**config.mk**
```make
export PLATFORM = ihp-sg13g2
export DESIGN_NAME = vga_fb_arbiter
export DESIGN_NICKNAME = d
export VERILOG_FILES = /design/src/rtl/vga_pkg.sv /design/src/rtl/vga_fb_slot.sv /design/src/rtl/vga_fb_arbiter.sv
export SDC_FILE = /design/constraint.sdc
export NUM_CORES = 1
export LEC_CHECK = 0
export BUFFER_PORTS_ARGS = -buffer_cell sg13g2_buf_4
export CORE_AREA = 18 18 115 118
export CTS_CLUSTER_DIAMETER = 80
export DETAILED_ROUTE_END_ITERATION = 10
export DIE_AREA = 0 0 133 136
export PLACE_DENSITY_LB_ADDON = 0.12
export SLEW_MARGIN = 10
export SYNTH_ARGS = -nofsm -noshare
export SYNTH_HDL_FRONTEND = slang
export SYNTH_SLANG_ARGS = --single-unit
```
**constraint.sdc**
```tcl
create_clock -name vgaclk -period 2.7 [get_ports vgaclk]
set_input_delay 0.27 -clock vgaclk [delete_from_list [all_inputs] [get_ports vgaclk]]
set_output_delay 0.27 -clock vgaclk [all_outputs]
set_load 0.05 [all_outputs]
```
**src/rtl/vga_pkg.sv**
```systemverilog
// Shared constants and types for the VGA framebuffer path.
// Holds the 640x480@60 timing figures, the framebuffer cell geometry defaults,
// the fill FSM state type and a small cell-index helper.
package vga_pkg;

  // Horizontal timing, in pixel clocks
  localparam int unsigned HPIXELS = 640;
  localparam int unsigned HFP     = 16;
  localparam int unsigned HSPULSE = 96;
  localparam int unsigned HBP     = 48;
  localparam int unsigned HTOTAL_DEF = HPIXELS + HFP + HSPULSE + HBP;

  // Vertical timing, in lines
  localparam int unsigned VPIXELS = 480;
  localparam int unsigned VFP     = 10;
  localparam int unsigned VSPULSE = 2;
  localparam int unsigned VBP     = 33;
  localparam int unsigned VTOTAL_DEF = VPIXELS + VFP + VSPULSE + VBP;

  // Framebuffer geometry: one color byte per square cell
  localparam int unsigned DEF_CELL_PX = 20;
  localparam int unsigned DEF_COLS    = 32;
  localparam int unsigned DEF_ROWS    = 24;
  localparam int unsigned FB_DEPTH    = DEF_COLS * DEF_ROWS;

  // Fill engine states
  typedef enum logic [0:0] {
    IDLE  = 1'b0,
    CLEAR = 1'b1
  } fb_state_t;

  // Linear RAM index of a cell, row-major
  function automatic int unsigned cell_index(input int unsigned row, input int unsigned col,
                                             input int unsigned cols);
    return row * cols + col;
  endfunction

endpackage

```
**src/rtl/vga_fb_slot.sv**
```systemverilog
// Display-slot decoder for the framebuffer arbiter.
// Purely combinational: from the beam counters it decides whether this cycle
// belongs to a display read and, if so, which cell must be fetched. The fetch
// runs two pixels ahead of the beam so the color is registered exactly at the
// first pixel of each cell. The first cell of every line is fetched at the end
// of the previous line (including the frame wrap back to row 0).
module vga_fb_slot
  import vga_pkg::*;
#(
  parameter int unsigned CELL_PX = DEF_CELL_PX,
  parameter int unsigned COLS    = DEF_COLS,
  parameter int unsigned ROWS    = DEF_ROWS,
  parameter int unsigned HTOTAL  = HTOTAL_DEF,
  parameter int unsigned VTOTAL  = VTOTAL_DEF
) (
  input  logic [9:0] hc,
  input  logic [9:0] vc,
  output logic       slot,
  output logic [9:0] slot_addr
);

  localparam int unsigned ActiveW = COLS * CELL_PX;
  localparam int unsigned ActiveH = ROWS * CELL_PX;

  int unsigned hc_u;
  int unsigned vc_u;
  int unsigned nv_u;
  logic        cell_slot;
  logic        line_slot;

  // Decode both fetch cases and pick the matching cell address
  always_comb begin
    hc_u = 32'(hc);
    vc_u = 32'(vc);
    nv_u = (vc_u == VTOTAL - 1) ? 32'd0 : vc_u + 32'd1;

    // Mid-line: two pixels before the next cell start, last cell excluded
    // because its successor is the first cell of the next line.
    cell_slot = ((hc_u % CELL_PX) == CELL_PX - 2) && (hc_u + 2 < ActiveW) && (vc_u < ActiveH);
    // End of line: prefetch column 0 of the upcoming visible line
    line_slot = (hc_u == HTOTAL - 2) && (nv_u < ActiveH);

    slot      = cell_slot | line_slot;
    slot_addr = '0;
    if (cell_slot) begin
      slot_addr = 10'(cell_index(vc_u / CELL_PX, (hc_u + 2) / CELL_PX, COLS));
    end else if (line_slot) begin
      slot_addr = 10'(cell_index(nv_u / CELL_PX, 0, COLS));
    end
  end

endmodule

```
**src/rtl/vga_fb_arbiter.sv**
```systemverilog
// Framebuffer access controller between the VGA timing generator and a
// single-port color RAM with one-cycle synchronous read.
// Owners of the RAM port, highest first: display prefetch, fill engine, writer.
// Optional feature: define VGA_FB_CLEAR_EN to build the whole-framebuffer fill
// engine; without it clr_req/clr_color are ignored and clr_busy/clr_done stay 0.
module vga_fb_arbiter
  import vga_pkg::*;
#(
  parameter int unsigned CELL_PX = DEF_CELL_PX,
  parameter int unsigned COLS    = DEF_COLS,
  parameter int unsigned ROWS    = DEF_ROWS,
  parameter int unsigned HTOTAL  = HTOTAL_DEF,
  parameter int unsigned VTOTAL  = VTOTAL_DEF
) (
  input  logic       vgaclk,
  input  logic       rst_n,
  input  logic [9:0] hc,
  input  logic [9:0] vc,
  output logic [7:0] colorPacking,
  input  logic       wr_valid,
  output logic       wr_ready,
  input  logic [9:0] wr_addr,
  input  logic [7:0] wr_data,
  output logic       wr_err,
  input  logic       clr_req,
  input  logic [7:0] clr_color,
  output logic       clr_busy,
  output logic       clr_done,
  output logic [9:0] mem_addr,
  output logic       mem_we,
  output logic [7:0] mem_wdata,
  input  logic [7:0] mem_rdata
);

  localparam int unsigned Depth    = COLS * ROWS;
  localparam logic [9:0]  LastAddr = 10'(Depth - 1);

  logic       slot;
  logic [9:0] slot_addr;

  vga_fb_slot #(
    .CELL_PX(CELL_PX),
    .COLS   (COLS),
    .ROWS   (ROWS),
    .HTOTAL (HTOTAL),
    .VTOTAL (VTOTAL)
  ) u_slot (
    .hc       (hc),
    .vc       (vc),
    .slot     (slot),
    .slot_addr(slot_addr)
  );

  fb_state_t  state_q;
  logic [9:0] clr_addr_q;
  logic [7:0] clr_color_q;

  logic       pending_q, pending_d;
  logic [7:0] color_q, color_d;
  logic       wr_err_q, wr_err_d;

  logic       wr_fire;
  logic       wr_oor;
  logic       clr_write;

  // Writer handshake: only free cycles with the fill engine idle are offered
  always_comb begin
    wr_ready  = !slot && (state_q == IDLE) && rst_n;
    wr_fire   = wr_valid && wr_ready;
    wr_oor    = 32'(wr_addr) >= Depth;
    clr_write = (state_q == CLEAR) && !slot;
  end

  // RAM port mux; an out-of-range write still presents its address but never writes
  always_comb begin
    mem_we    = 1'b0;
    mem_addr  = '0;
    mem_wdata = '0;
    if (rst_n) begin
      if (slot) begin
        mem_addr = slot_addr;
      end else if (clr_write) begin
        mem_we    = 1'b1;
        mem_addr  = clr_addr_q;
        mem_wdata = clr_color_q;
      end else if (wr_fire) begin
        mem_we    = !wr_oor;
        mem_addr  = wr_addr;
        mem_wdata = wr_data;
      end
    end
  end

  // Fetch pipeline: slot cycle -> RAM read cycle -> color register
  always_comb begin
    pending_d = slot;
    color_d   = pending_q ? mem_rdata : color_q;
    wr_err_d  = wr_fire && wr_oor;
  end

  // Pipeline and error flops
  always_ff @(posedge vgaclk or negedge rst_n) begin
    if (!rst_n) begin
      pending_q <= 1'b0;
      color_q   <= '0;
      wr_err_q  <= 1'b0;
    end else begin
      pending_q <= pending_d;
      color_q   <= color_d;
      wr_err_q  <= wr_err_d;
    end
  end

  assign colorPacking = color_q;
  assign wr_err       = wr_err_q;

`ifdef VGA_FB_CLEAR_EN
  fb_state_t  state_d;
  logic [9:0] clr_addr_d;
  logic [7:0] clr_color_d;
  logic       clr_done_q, clr_done_d;

  // Fill engine: walk every cell once, yielding to display slots
  always_comb begin
    state_d     = state_q;
    clr_addr_d  = clr_addr_q;
    clr_color_d = clr_color_q;
    clr_done_d  = 1'b0;
    unique case (state_q)
      IDLE: begin
        if (clr_req) begin
          state_d     = CLEAR;
          clr_addr_d  = '0;
          clr_color_d = clr_color;
        end
      end
      CLEAR: begin
        if (!slot) begin
          if (clr_addr_q == LastAddr) begin
            state_d    = IDLE;
            clr_addr_d = '0;
            clr_done_d = 1'b1;
          end else begin
            clr_addr_d = clr_addr_q + 10'd1;
          end
        end
      end
      default: state_d = IDLE;
    endcase
  end

  // Fill engine state; a reset mid-fill abandons the walk without clr_done
  always_ff @(posedge vgaclk or negedge rst_n) begin
    if (!rst_n) begin
      state_q     <= IDLE;
      clr_addr_q  <= '0;
      clr_color_q <= '0;
      clr_done_q  <= 1'b0;
    end else begin
      state_q     <= state_d;
      clr_addr_q  <= clr_addr_d;
      clr_color_q <= clr_color_d;
      clr_done_q  <= clr_done_d;
    end
  end

  assign clr_busy = (state_q == CLEAR);
  assign clr_done = clr_done_q;
`else
  logic unused_clr;

  assign state_q     = IDLE;
  assign clr_addr_q  = '0;
  assign clr_color_q = '0;
  assign clr_busy    = 1'b0;
  assign clr_done    = 1'b0;
  assign unused_clr  = ^{clr_req, clr_color};
`endif

endmodule

```
Yosys cells after proc, flatten, opt, wreduce, memory -nomap -nowiden
Cells that the tools add are included.

$add $sub $neg: 3. $mul: 0. Div/mod/pow operators: 4. $lt $le $gt $ge: 4. Equality and inequality tests: 3. Shift-type cells: 0. Muxes and demuxes: 12. Bitwise logic cells: 1. Reduce and logical (&&, ||, !) cells: 8.

Operators with widths (count): 32-bit by 5-bit divider with 32-bit output, second input constant (2); 10-bit two-way mux (5); 10-bit by 5-bit divider with 32-bit output, second input constant (1); 32-bit by 5-bit equality test with 1-bit output, second input constant (1); 32-bit by 10-bit less-than comparator with 1-bit output, second input constant (1); 32-bit by 9-bit less-than comparator with 1-bit output, second input constant (1); 10-bit by 5-bit remainder unit with 32-bit output, second input constant (1); 32-bit two-way mux (1); 8-bit two-way mux (3); 10-bit equality test, second input constant (2); 10-bit by 1-bit adder with 11-bit output, second input constant (1); 10-bit by 2-bit adder with 11-bit output, second input constant (1); 10-bit adder (1); 10-bit >= comparator, second input constant (1); 10-bit by 9-bit less-than comparator with 1-bit output, second input constant (1); 1-bit logical AND (6); 1-bit two-way mux (3); 1-bit zero test (2); 1-bit bitwise OR (1).

Register bits after elaboration: 10. Latch bits: 0. Bits in writable memories: 0. ROM bits: 0. Input port bits: 58. Word-level logic and storage cells: 38. Memories: 0.

Logic depth before layout (Yosys ltp)
Gate-level depths: netlist (run 1).

Depth in word-level cells: 11. Mapped depth: 15. Mapped depth without buffers: 10.

Cells and area by module
Synthesis (run 1) repeated with hierarchy kept, for this count alone.

Cells, all modules: 545. Area, all modules: 5932.5 um^2.

By module, submodules not included: vga_fb_slot (times used 1, cells each 465, area each 4774.9 um^2, seq. area each 0.0 um^2); vga_fb_arbiter (times used 1, cells each 80, area each 1157.6 um^2, seq. area each 489.9 um^2).

Worst setup path after synthesis (run 1)
OpenSTA, ideal clock, no wires.

Path type: in2out. Start: input port vc[3]. End: output port mem_addr[5]. Arrival time: 2.109 ns. Required time: 2.430 ns. Slack: 0.321 ns. Stages on the path: 15. Path buffers: 5. Cell sequence: buf_8 -> and4_1 -> buf_8 -> and3_1 -> buf_8 -> nand4_1 -> nand4_1 -> buf_8 -> mux2_1 -> or4_1 -> buf_4 -> o21ai_1 -> nand2_2 -> a221oi_1 -> a21o_1.

Cells in the longest elaborated chain, start to end: 11.

RTL lines: start: declaration (RTL line vga_fb_arbiter.sv:18) `input logic [9:0] vc,`; branches (longest 9 deep; another with 32-bit by 5-bit divider with 32-bit output); 10-bit two-way mux * (RTL line vga_fb_arbiter.sv:80) `if (slot) begin`; 10-bit two-way mux * (RTL line vga_fb_arbiter.sv:79) `if (rst_n) begin`; end: declaration (RTL line vga_fb_arbiter.sv:29) `output logic [9:0] mem_addr,`.

Every way passes the cells marked *.

Worst setup path after layout (run 1)
Ends and elaborated chain as after synthesis.

==> results_dict.tcl, run 1 <==
set metrics [dict create \
    outcome "finished, final reports clean" \
    min_from "wr_addr[8]" \
    crit_fanout 8 \
    grt_overflow_total 0 \
    via_count 3292 \
    synth_compound_area_frac 0.2423 \
    irDropWorstVdd_uv 2526 \
    initial_core_util 0.5147 \
    antenna_found_initial 0 \
    synth-simple-area-share 0.4078 \
    post-cts-setup-buffers 0 \
    yosysMostFrequentCell "o21ai_1" \
    syn_to_final_growth_pct 18.77 \
    seq_area_frac_synth 0.1004 \
    insertedDiodeCount 0 \
    finalSetupViolations 0 \
    finalSetupTns_ns 0 \
    end_kind "output pin" \
    tightest_slew_ns 0.3519 \
    ios 89 \
    min_to "wr_err$_DFF_PN0_" \
    synth_cell_types 37 \
    rows 26 \
    die-area_um2 18090 \
    start_kind "input port" \
    multi_input_area_um2 3734 \
    clk_latency_ns 0.17 \
    drv_fanout 0 \
    grt_usage 0.09016 \
    ys_seq_elements 10 \
    maxSlewHeadroom 0.8596 \
    grt_pass1_wl_mm 19.40 \
    ys_dominant_reg_cell "dfrbpq_1" \
    synth_top_cell_by_area "dfrbpq_1" \
    whs_ns 0.2678 \
    max_clock_freq_ghz 0.4055 \
    worstPathCellList "buf_4 -> and4_2 -> and3_1 -> nand4_1 -> nand4_1 -> buf_1 -> buf_1 -> nand4_1 -> a21oi_2 -> o21ai_1 -> a21o_1 -> o21ai_1 -> a21o_1 -> buf_4" \
    synthCells 440 \
    power_density_nw_per_um2 135.4 \
    cp_num_buf_inv 4 \
    cpMaxStageDelayCell "and4_2" \
    yosysWarnings 1 \
    clock_skew_ns 0.002587 \
    postRouteAntennaNets 0 \
    dr.pass1.iters 4 \
    clock_sinks 10 \
    synthTopCellsByArea "dfrbpq_1 10%, o21ai_1 8.2%, mux2_1 6.7%, nor2_1 6.1%, a21oi_1 5.8%" \
    path_class "input port to output pin" \
    crit_family "simple AND/OR/NAND/NOR gates" \
    final.min_clock_period_ns 2.466 \
    arrival_ns 2.20 \
    regArea_um2 489.9 \
    slowest_delay_ns 0.27 \
    cpMostUsedCell "nand4_1" \
    maxCapViolations 0 \
    gp_congestion 0.5193 \
    cts_max_path_buffers 2 \
    die_y_um 136 \
    avgViaCountPerCell 6.392 \
    grt_pass1_vias 3192 \
    reg2reg_slack_ns 2.06 \
    synth_comb_area_leader "simple AND/OR/NAND/NOR gates" \
    syn_area_per_cell_um2 11.09 \
    worstHoldPathCells 3 \
    drv_slew 0 \
    remaining_drc_errors 0 \
    core_area_um2 9482 \
    synth_area_um2 4881 \
    fin_nets 575 \
    hold_path_class "input port to register" \
    root_buffer "buf_4" \
    dp_hpwl_mm 10.31 \
    yosysTopAreaCellShare 0.1004 \
    synth_xor_area_frac 0.04759 \
    htree_levels 1 \
    final.period_utilization 0.9135 \
    cts_tree "built" \
    num-fill-cells 577 \
    wl_mm 12.09 \
    grt_max_degree 9 \
    numCtsBuffers 3 \
    portBuffers 77 \
    r2r_end "colorPacking[1]$_DFFE_PN0P_" \
    yosys-top-cells-count "44 x o21ai_1, 41 x nor2_1, 31 x a21oi_1, 31 x nand2_1, 30 x nand3_1" \
    die_w_um 133 \
    first_iter_violations 310 \
    grt_setup_unrepaired "no" \
    num_tap_cells 0 \
    r2r_cells 1 \
    reg2reg_from "pending_q$_DFF_PN0_" \
    cp.required_ns 2.43 \
    power.leakage_uw 0.2594 \
    clkTransAtPathRegs_ns 0.04 \
    synth.area.mux_share 0.06692 \
    wl_per_cell_um 23.48 \
    hold_violations 0 \
    drive_gt1_frac 0.1748 \
    critical_path_depth 14 \
]
[metal layers]
metal	share of wire	wire length, um	global-route usage
Metal5	0	0	0
Metal3	0.41	4903	0.1237
Metal2	0.55	6678	0.2520
Metal4	0.042	508	0.004335
[cells in the final DEF, fill, tap and decap left out, drive strengths merged, types with 7 or more instances in the layout]
cell type	synthesis	routed
a21o	11	11
a21oi	32	32
a221oi	15	15
a22oi	12	12
and2	15	15
buf	46	120
dfrbpq	10	10
inv	19	19
mux2	18	18
nand2	33	33
nand2b	11	11
nand3	30	30
nand4	11	11
nor2	41	41
nor2b	11	11
nor3	23	23
nor4	12	12
o21ai	44	44
or2	7	7
xnor2	13	13
[state kept, by name, summed over array words and instances, names as in the netlist]
signal,flops
colorPacking,8
pending_q,1
wr_err,1
[stage by stage]
step | utilization | instance area [um2] | total power, uW | instances | setup WS [ns]
global route | 0.6114 | 5797 | 832.6 | 515 | 0.04461
CTS | 0.6112 | 5795 | 786.3 | 515 | 0.1984
global placement | 0.6066 | 5752 | 705.5 | 512 | 0.2160
detailed placement | 0.6066 | 5752 | 714.4 | 512 | 0.2004
floorplan | - | 4888 | 572.5 | 441 | 0.3206
finish | 0.6114 | 5797 | 784.9 | 515 | 0.2337
[power by group]
part           internal [uW]  switching (uW)
logic                    185             257
clock network           40.7            29.9
registers                256            15.5
total                    482             303
[cells by family after synthesis]
logic type / after synthesis
AND/OR/NAND/NOR: 216
AO/OA/AOI/OAI: 114
buffers and inverters: 65
multiplexers: 18
XOR/XNOR: 16
flip-flops: 10
other: 1
[what timing repair did]
item | 4_1_cts | 5_1_grt
hold buffers | 0 | 0
endpoints found under the setup margin | 0 | 1
gates resized for setup | 0 | 1
[final cells by class]
cell class / count / share of cell area
multi-input combinational: 364 / 0.6441
timing repair buffer: 117 / 0.2432
sequential: 10 / 0.08451
inverter: 19 / 0.01815
clock buffer: 3 / 0.007512
tie: 2 / 0.002504
[worst max path at each step]
stage          startpoint          end  slack (ns)
2_1_floorplan       vc[3]  mem_addr[5]        0.32
3_3_place_gp        vc[3]  mem_addr[5]        0.22
3_5_place_dp        vc[3]  mem_addr[5]        0.20
4_1_cts             vc[3]  mem_addr[5]        0.20
5_1_grt             vc[3]  mem_addr[5]        0.04
6_report            vc[3]  mem_addr[5]        0.23
(Power assumes the default switching activity.)
==> inputs of run 2 (changes only) <==
Settings changed: MAX_ROUTING_LAYER set to Metal4.
==> run 2 against run 1 <==
Final area did not move. Via count down 0.30%. Non-clock buffer count is the same. Largest power group unchanged.
==> results_dict.tcl, run 2 (synthesis results as in run 1) <==
set metrics [dict create \
    grt_usage 0.1269 \
    max_clock_freq_ghz 0.4048 \
    crit_path_start "vc[3]" \
    fin_ws_ns 0.2298 \
    die_w_um 133 \
    crit_fanout 8 \
    grt_pass1_vias 3218 \
    arrival_ns 2.20 \
    fin_nets 575 \
    grt_overflow_total 0 \
    largest_register_ffs 8 \
    postRouteAntennaNets 0 \
    core_area_um2 9482 \
    post-cts-setup-buffers 0 \
    grt_pass1_wl_mm 19.48 \
    grtUsagemetal4 0.004335 \
    dp_hpwl_mm 10.31 \
    clkTransAtPathRegs_ns 0.04 \
    reg2reg_from "pending_q$_DFF_PN0_" \
    avgViaCountPerCell 6.373 \
    final_common_cell "buf_4" \
    hold_violations 0 \
    ios 89 \
    remaining_drc_errors 0 \
    htree_levels 1 \
    dr.pass1.iters 4 \
    wl_mm 12.06 \
    power.leakage_uw 0.2594 \
    via_count 3282 \
    grt_max_degree 9 \
    grt_setup_unrepaired "no" \
    end_kind "output pin" \
    hold_path_class "input port to register" \
    postCtsHoldBufs 0 \
    pre_cts_ws_ns 0.2004 \
    final.period_utilization 0.9149 \
    finalSetupViolations 0 \
    start_kind "input port" \
    insertedDiodeCount 0 \
    busiest_layer "Metal2" \
    numCtsBuffers 3 \
    rows 26 \
    grt_use_metal3 0.1237 \
    final.min_clock_period_ns 2.470 \
    drive_gt1_frac 0.1748 \
    num_tap_cells 0 \
    cts_max_path_buffers 2 \
    portBuffers 77 \
    clock_sinks 10 \
    root_buffer "buf_4" \
    clk_latency_ns 0.17 \
    outcome "finished, final reports clean" \
    syn_to_final_growth_pct 18.77 \
    clock_skew_ns 0.002405 \
    drv_slew 0 \
    cts_tree "built" \
    die-area_um2 18090 \
    first_iter_violations 274 \
    path_class "input port to output pin" \
    drv_fanout 0 \
    grtUsagemetal2 0.2539 \
    die_y_um 136 \
    antenna_found_initial 0 \
    finalSetupTns_ns 0 \
    min_from "wr_addr[8]" \
    layout_common_cells "80 x buf_4, 44 x o21ai_1, 41 x nor2_1" \
    gp_congestion 0.6493 \
    initial_core_util 0.5147 \
    tightest_slew_ns 0.3624 \
    power_density_nw_per_um2 135.5 \
    irDropWorstVdd_uv 2521 \
    cp.required_ns 2.43 \
    maxCapViolations 0 \
    maxSlewHeadroom 0.8555 \
    wl_per_cell_um 23.41 \
    post_cts_resize_count 0 \
]
run 2: per-stage QoR:
step | util | cells | total power, uW | area [um2] | hold WS (ns)
6_report | 0.6114 | 515 | 785.5 | 5797 | 0.2679
5_1_grt | 0.6114 | 515 | 833.3 | 5797 | 0.2780
4_1_cts | 0.6112 | 515 | 786.3 | 5795 | 0.2706
3_5_place_dp | 0.6066 | 512 | 714.4 | 5752 | 0.3124
3_3_place_gp | 0.6066 | 512 | 705.5 | 5752 | 0.3113
2_1_floorplan | - | 441 | 572.5 | 4888 | 0.3651
run 2: report_power, final:
part / internal (uW) / switching (uW) / total [uW]
logic: 185 / 258 / 444
clock network: 40.7 / 29.9 / 70.7
registers: 256 / 15.4 / 271
total: 482 / 303 / 785
run 2: routing by layer:
metal	wire length, um	share of wire	vias to the layer above
Metal1	-	-	1727
Metal2	6733	0.56	1455
Metal3	4821	0.40	100
Metal4	500	0.041	0
Metal5	0	0	-
run 2: path summary, 6_finish.rpt:
path,slack (ns),to,cells past startpoint
max in group asynchronous,2.12,colorPacking[4]$_DFFE_PN0P_,2
hold / removal,0.27,wr_err$_DFF_PN0_,3
setup reg to reg,2.06,colorPacking[1]$_DFFE_PN0P_,1
hold reg to reg,0.32,colorPacking[3]$_DFFE_PN0P_,1
min in group asynchronous,0.30,colorPacking[5]$_DFFE_PN0P_,1
setup / recovery,0.23,mem_addr[5],14
run 2: layout make-up:
| cell class | count | area (um2) |
|---|---|---|
| multi-input cells | 364 | 3734 |
| fillers | 577 | 3685 |
| repair buffers | 117 | 1410 |
| flip-flops and latches | 10 | 489.9 |
| inverters | 19 | 105.2 |
| clock buffers | 3 | 43.55 |
| tie cells | 2 | 14.52 |
run 2: worst max-delay path: stages:
cell and delay [ns]:
buf_4 0.09, and4_2 0.26, and3_1 0.22, nand4_1 0.14
nand4_1 0.10, buf_1 0.13, buf_1 0.14, nand4_1 0.22
a21oi_2 0.15, o21ai_1 0.09, a21o_1 0.12, o21ai_1 0.05
a21o_1 0.10, buf_4 0.12
==> inputs of run 3 (changes only) <==
==> constraint.sdc (replaced) <==
create_clock -name vgaclk -period 2.7 [get_ports vgaclk]
set_input_delay 0.135 -clock vgaclk [delete_from_list [all_inputs] [get_ports vgaclk]]
set_output_delay 0.135 -clock vgaclk [all_outputs]
set_load 0.05 [all_outputs]
==> run 3 against run 2 <==
Sequential power hardly changed. Final area is 0.78% lower. Power is 0.77% lower. Critical path depth is 2 lower. Critical endpoint unchanged. Critical path type unchanged. Sequential cell count stayed put. Non-clock buffer count is 6 lower. Routed wire length is 0.65% higher.
==> results_dict.tcl, run 3 (synthesis results as in run 1) <==
set metrics [dict create \
    outcome "finished, final reports clean" \
    insertedDiodeCount 0 \
    hold_path_class "input port to register" \
    root_buffer "buf_4" \
    final_common_cell "buf_4" \
    reg2reg_slack_ns 2.06 \
    max_clock_freq_ghz 0.4216 \
    power_density_nw_per_um2 135.5 \
    r2r_end "colorPacking[2]$_DFFE_PN0P_" \
    numCtsBuffers 3 \
    remaining_drc_errors 0 \
    end_kind "output pin" \
    post-cts-setup-buffers 0 \
    fin_nets 569 \
    min_from "wr_addr[8]" \
    drv_fanout 0 \
    initial_core_util 0.5147 \
    ios 89 \
    pre_cts_ws_ns 0.3828 \
    whs_ns 0.1437 \
    portBuffers 77 \
    crit_fanout 8 \
    fin_ws_ns 0.3282 \
    grt_setup_unrepaired "no" \
    final.min_clock_period_ns 2.372 \
    wl_per_cell_um 23.84 \
    cts_max_path_buffers 2 \
    placed_area_um2 5708 \
    maxSlewHeadroom 0.8598 \
    maxCapViolations 0 \
    layout_common_cells "80 x buf_4, 44 x o21ai_1, 41 x nor2_1" \
    power.leakage_uw 0.2602 \
    die_w_um 133 \
    die_y_um 136 \
    reg2reg_from "pending_q$_DFF_PN0_" \
    post_cts_resize_count 0 \
    grt_usage 0.1262 \
    path_class "input port to output pin" \
    core_area_um2 9482 \
    clock_skew_ns 0.0009267 \
    grt_pass1_vias 3140 \
    grt_pass1_wl_mm 19.32 \
    busiest_layer "Metal2" \
    fin_area_um2 5752 \
    first_iter_violations 346 \
    power_switching_uw 299.2 \
    arrival_ns 2.24 \
    tightest_slew_ns 0.3516 \
    grtUsagemetal2 0.2509 \
    die-area_um2 18090 \
    cts_tree "built" \
    grt_use_metal3 0.1245 \
    wl_mm 12.13 \
    swShare 0.3839 \
    clock_sinks 10 \
    syn_to_final_growth_pct 17.84 \
    antenna_found_initial 0 \
    hold_violations 0 \
    rows 26 \
    start_kind "input port" \
    drive_gt1_frac 0.1749 \
    via_count 3373 \
    seqPwrFrac 0.345 \
    pwr-share-clk 0.090 \
    postCtsHoldBufs 0 \
    num-fill-cells 574 \
    internal-power_uw 480.0 \
    final.period_utilization 0.8784 \
    finalSetupTns_ns 0 \
    dp_hpwl_mm 10.33 \
    drv_slew 0 \
    avgViaCountPerCell 6.627 \
    clkTransAtPathRegs_ns 0.04 \
    clk_latency_ns 0.16 \
    r2r_cells 1 \
    combPwrFrac 0.565 \
    postRouteAntennaNets 0 \
    htree_levels 1 \
    cp.required_ns 2.57 \
    finalSetupViolations 0 \
    gp_congestion 0.6445 \
    grt_max_degree 9 \
    num_tap_cells 0 \
    dr.pass1.iters 5 \
    irDropWorstVdd_uv 1876 \
    grtUsagemetal4 0.003793 \
    min_to "wr_err$_DFF_PN0_" \
    grt_overflow_total 0 \
    largest_register_ffs 8 \
    worstHoldPathCells 3 \
]
-- run 3: per-stage QoR --
stage / power [uW] / std cells / utilization
floorplan: 572.5 / 441 / -
detailed placement: 710.4 / 506 / 0.6020
CTS: 780.8 / 509 / 0.6066
global route: 826.2 / 509 / 0.6066
global placement: 702.9 / 506 / 0.6020
finish: 779.5 / 509 / 0.6066
-- run 3: worst max-delay path, stage by stage --
cell and delay (ns):
buf_4 0.09, and4_1 0.30, and3_1 0.24, nand4_1 0.15, nand4_1 0.15, mux2_1 0.20
or4_1 0.28, o21ai_1 0.17, nand2_2 0.06, a221oi_1 0.18, a21o_1 0.15, buf_4 0.12
-- run 3: power groups by stage --
stage	Clock (uW)	Sequential, uW	Combinational, uW
finish	70.4	269	440
global placement	0	271	432
CTS	71.2	269	440
detailed placement	0	272	439
floorplan	0	334	238
global route	78.6	272	475
-- run 3: how the worst max path moves through the flow --
| stage | start | endpoint | slack (ns) | cells past startpoint |
|---|---|---|---|---|
| final | vc[3] | mem_addr[5] | 0.33 | 12 |
| after floorplan | vc[3] | mem_addr[5] | 0.59 | 15 |
| after detailed placement | vc[3] | mem_addr[5] | 0.38 | 12 |
| after global placement | vc[3] | mem_addr[5] | 0.41 | 12 |
| after global routing | vc[3] | mem_addr[5] | 0.24 | 12 |
| after CTS | vc[3] | mem_addr[5] | 0.37 | 12 |
-- run 3: routing by layer --
metal,wire [um],vias to the layer above
Metal4,662,0
Metal5,0,-
Metal2,6492,1539
Metal1,-,1712
Metal3,4979,122
-- run 3: layout make-up --
cell class	instances	area [um2]	area share
sequential	10	489.9	0.08517
timing repair buffer	111	1366	0.2375
inverter	19	105.2	0.01830
clock buffer	3	43.55	0.007571
tie	2	14.52	0.002524
multi-input combinational	364	3732	0.6489
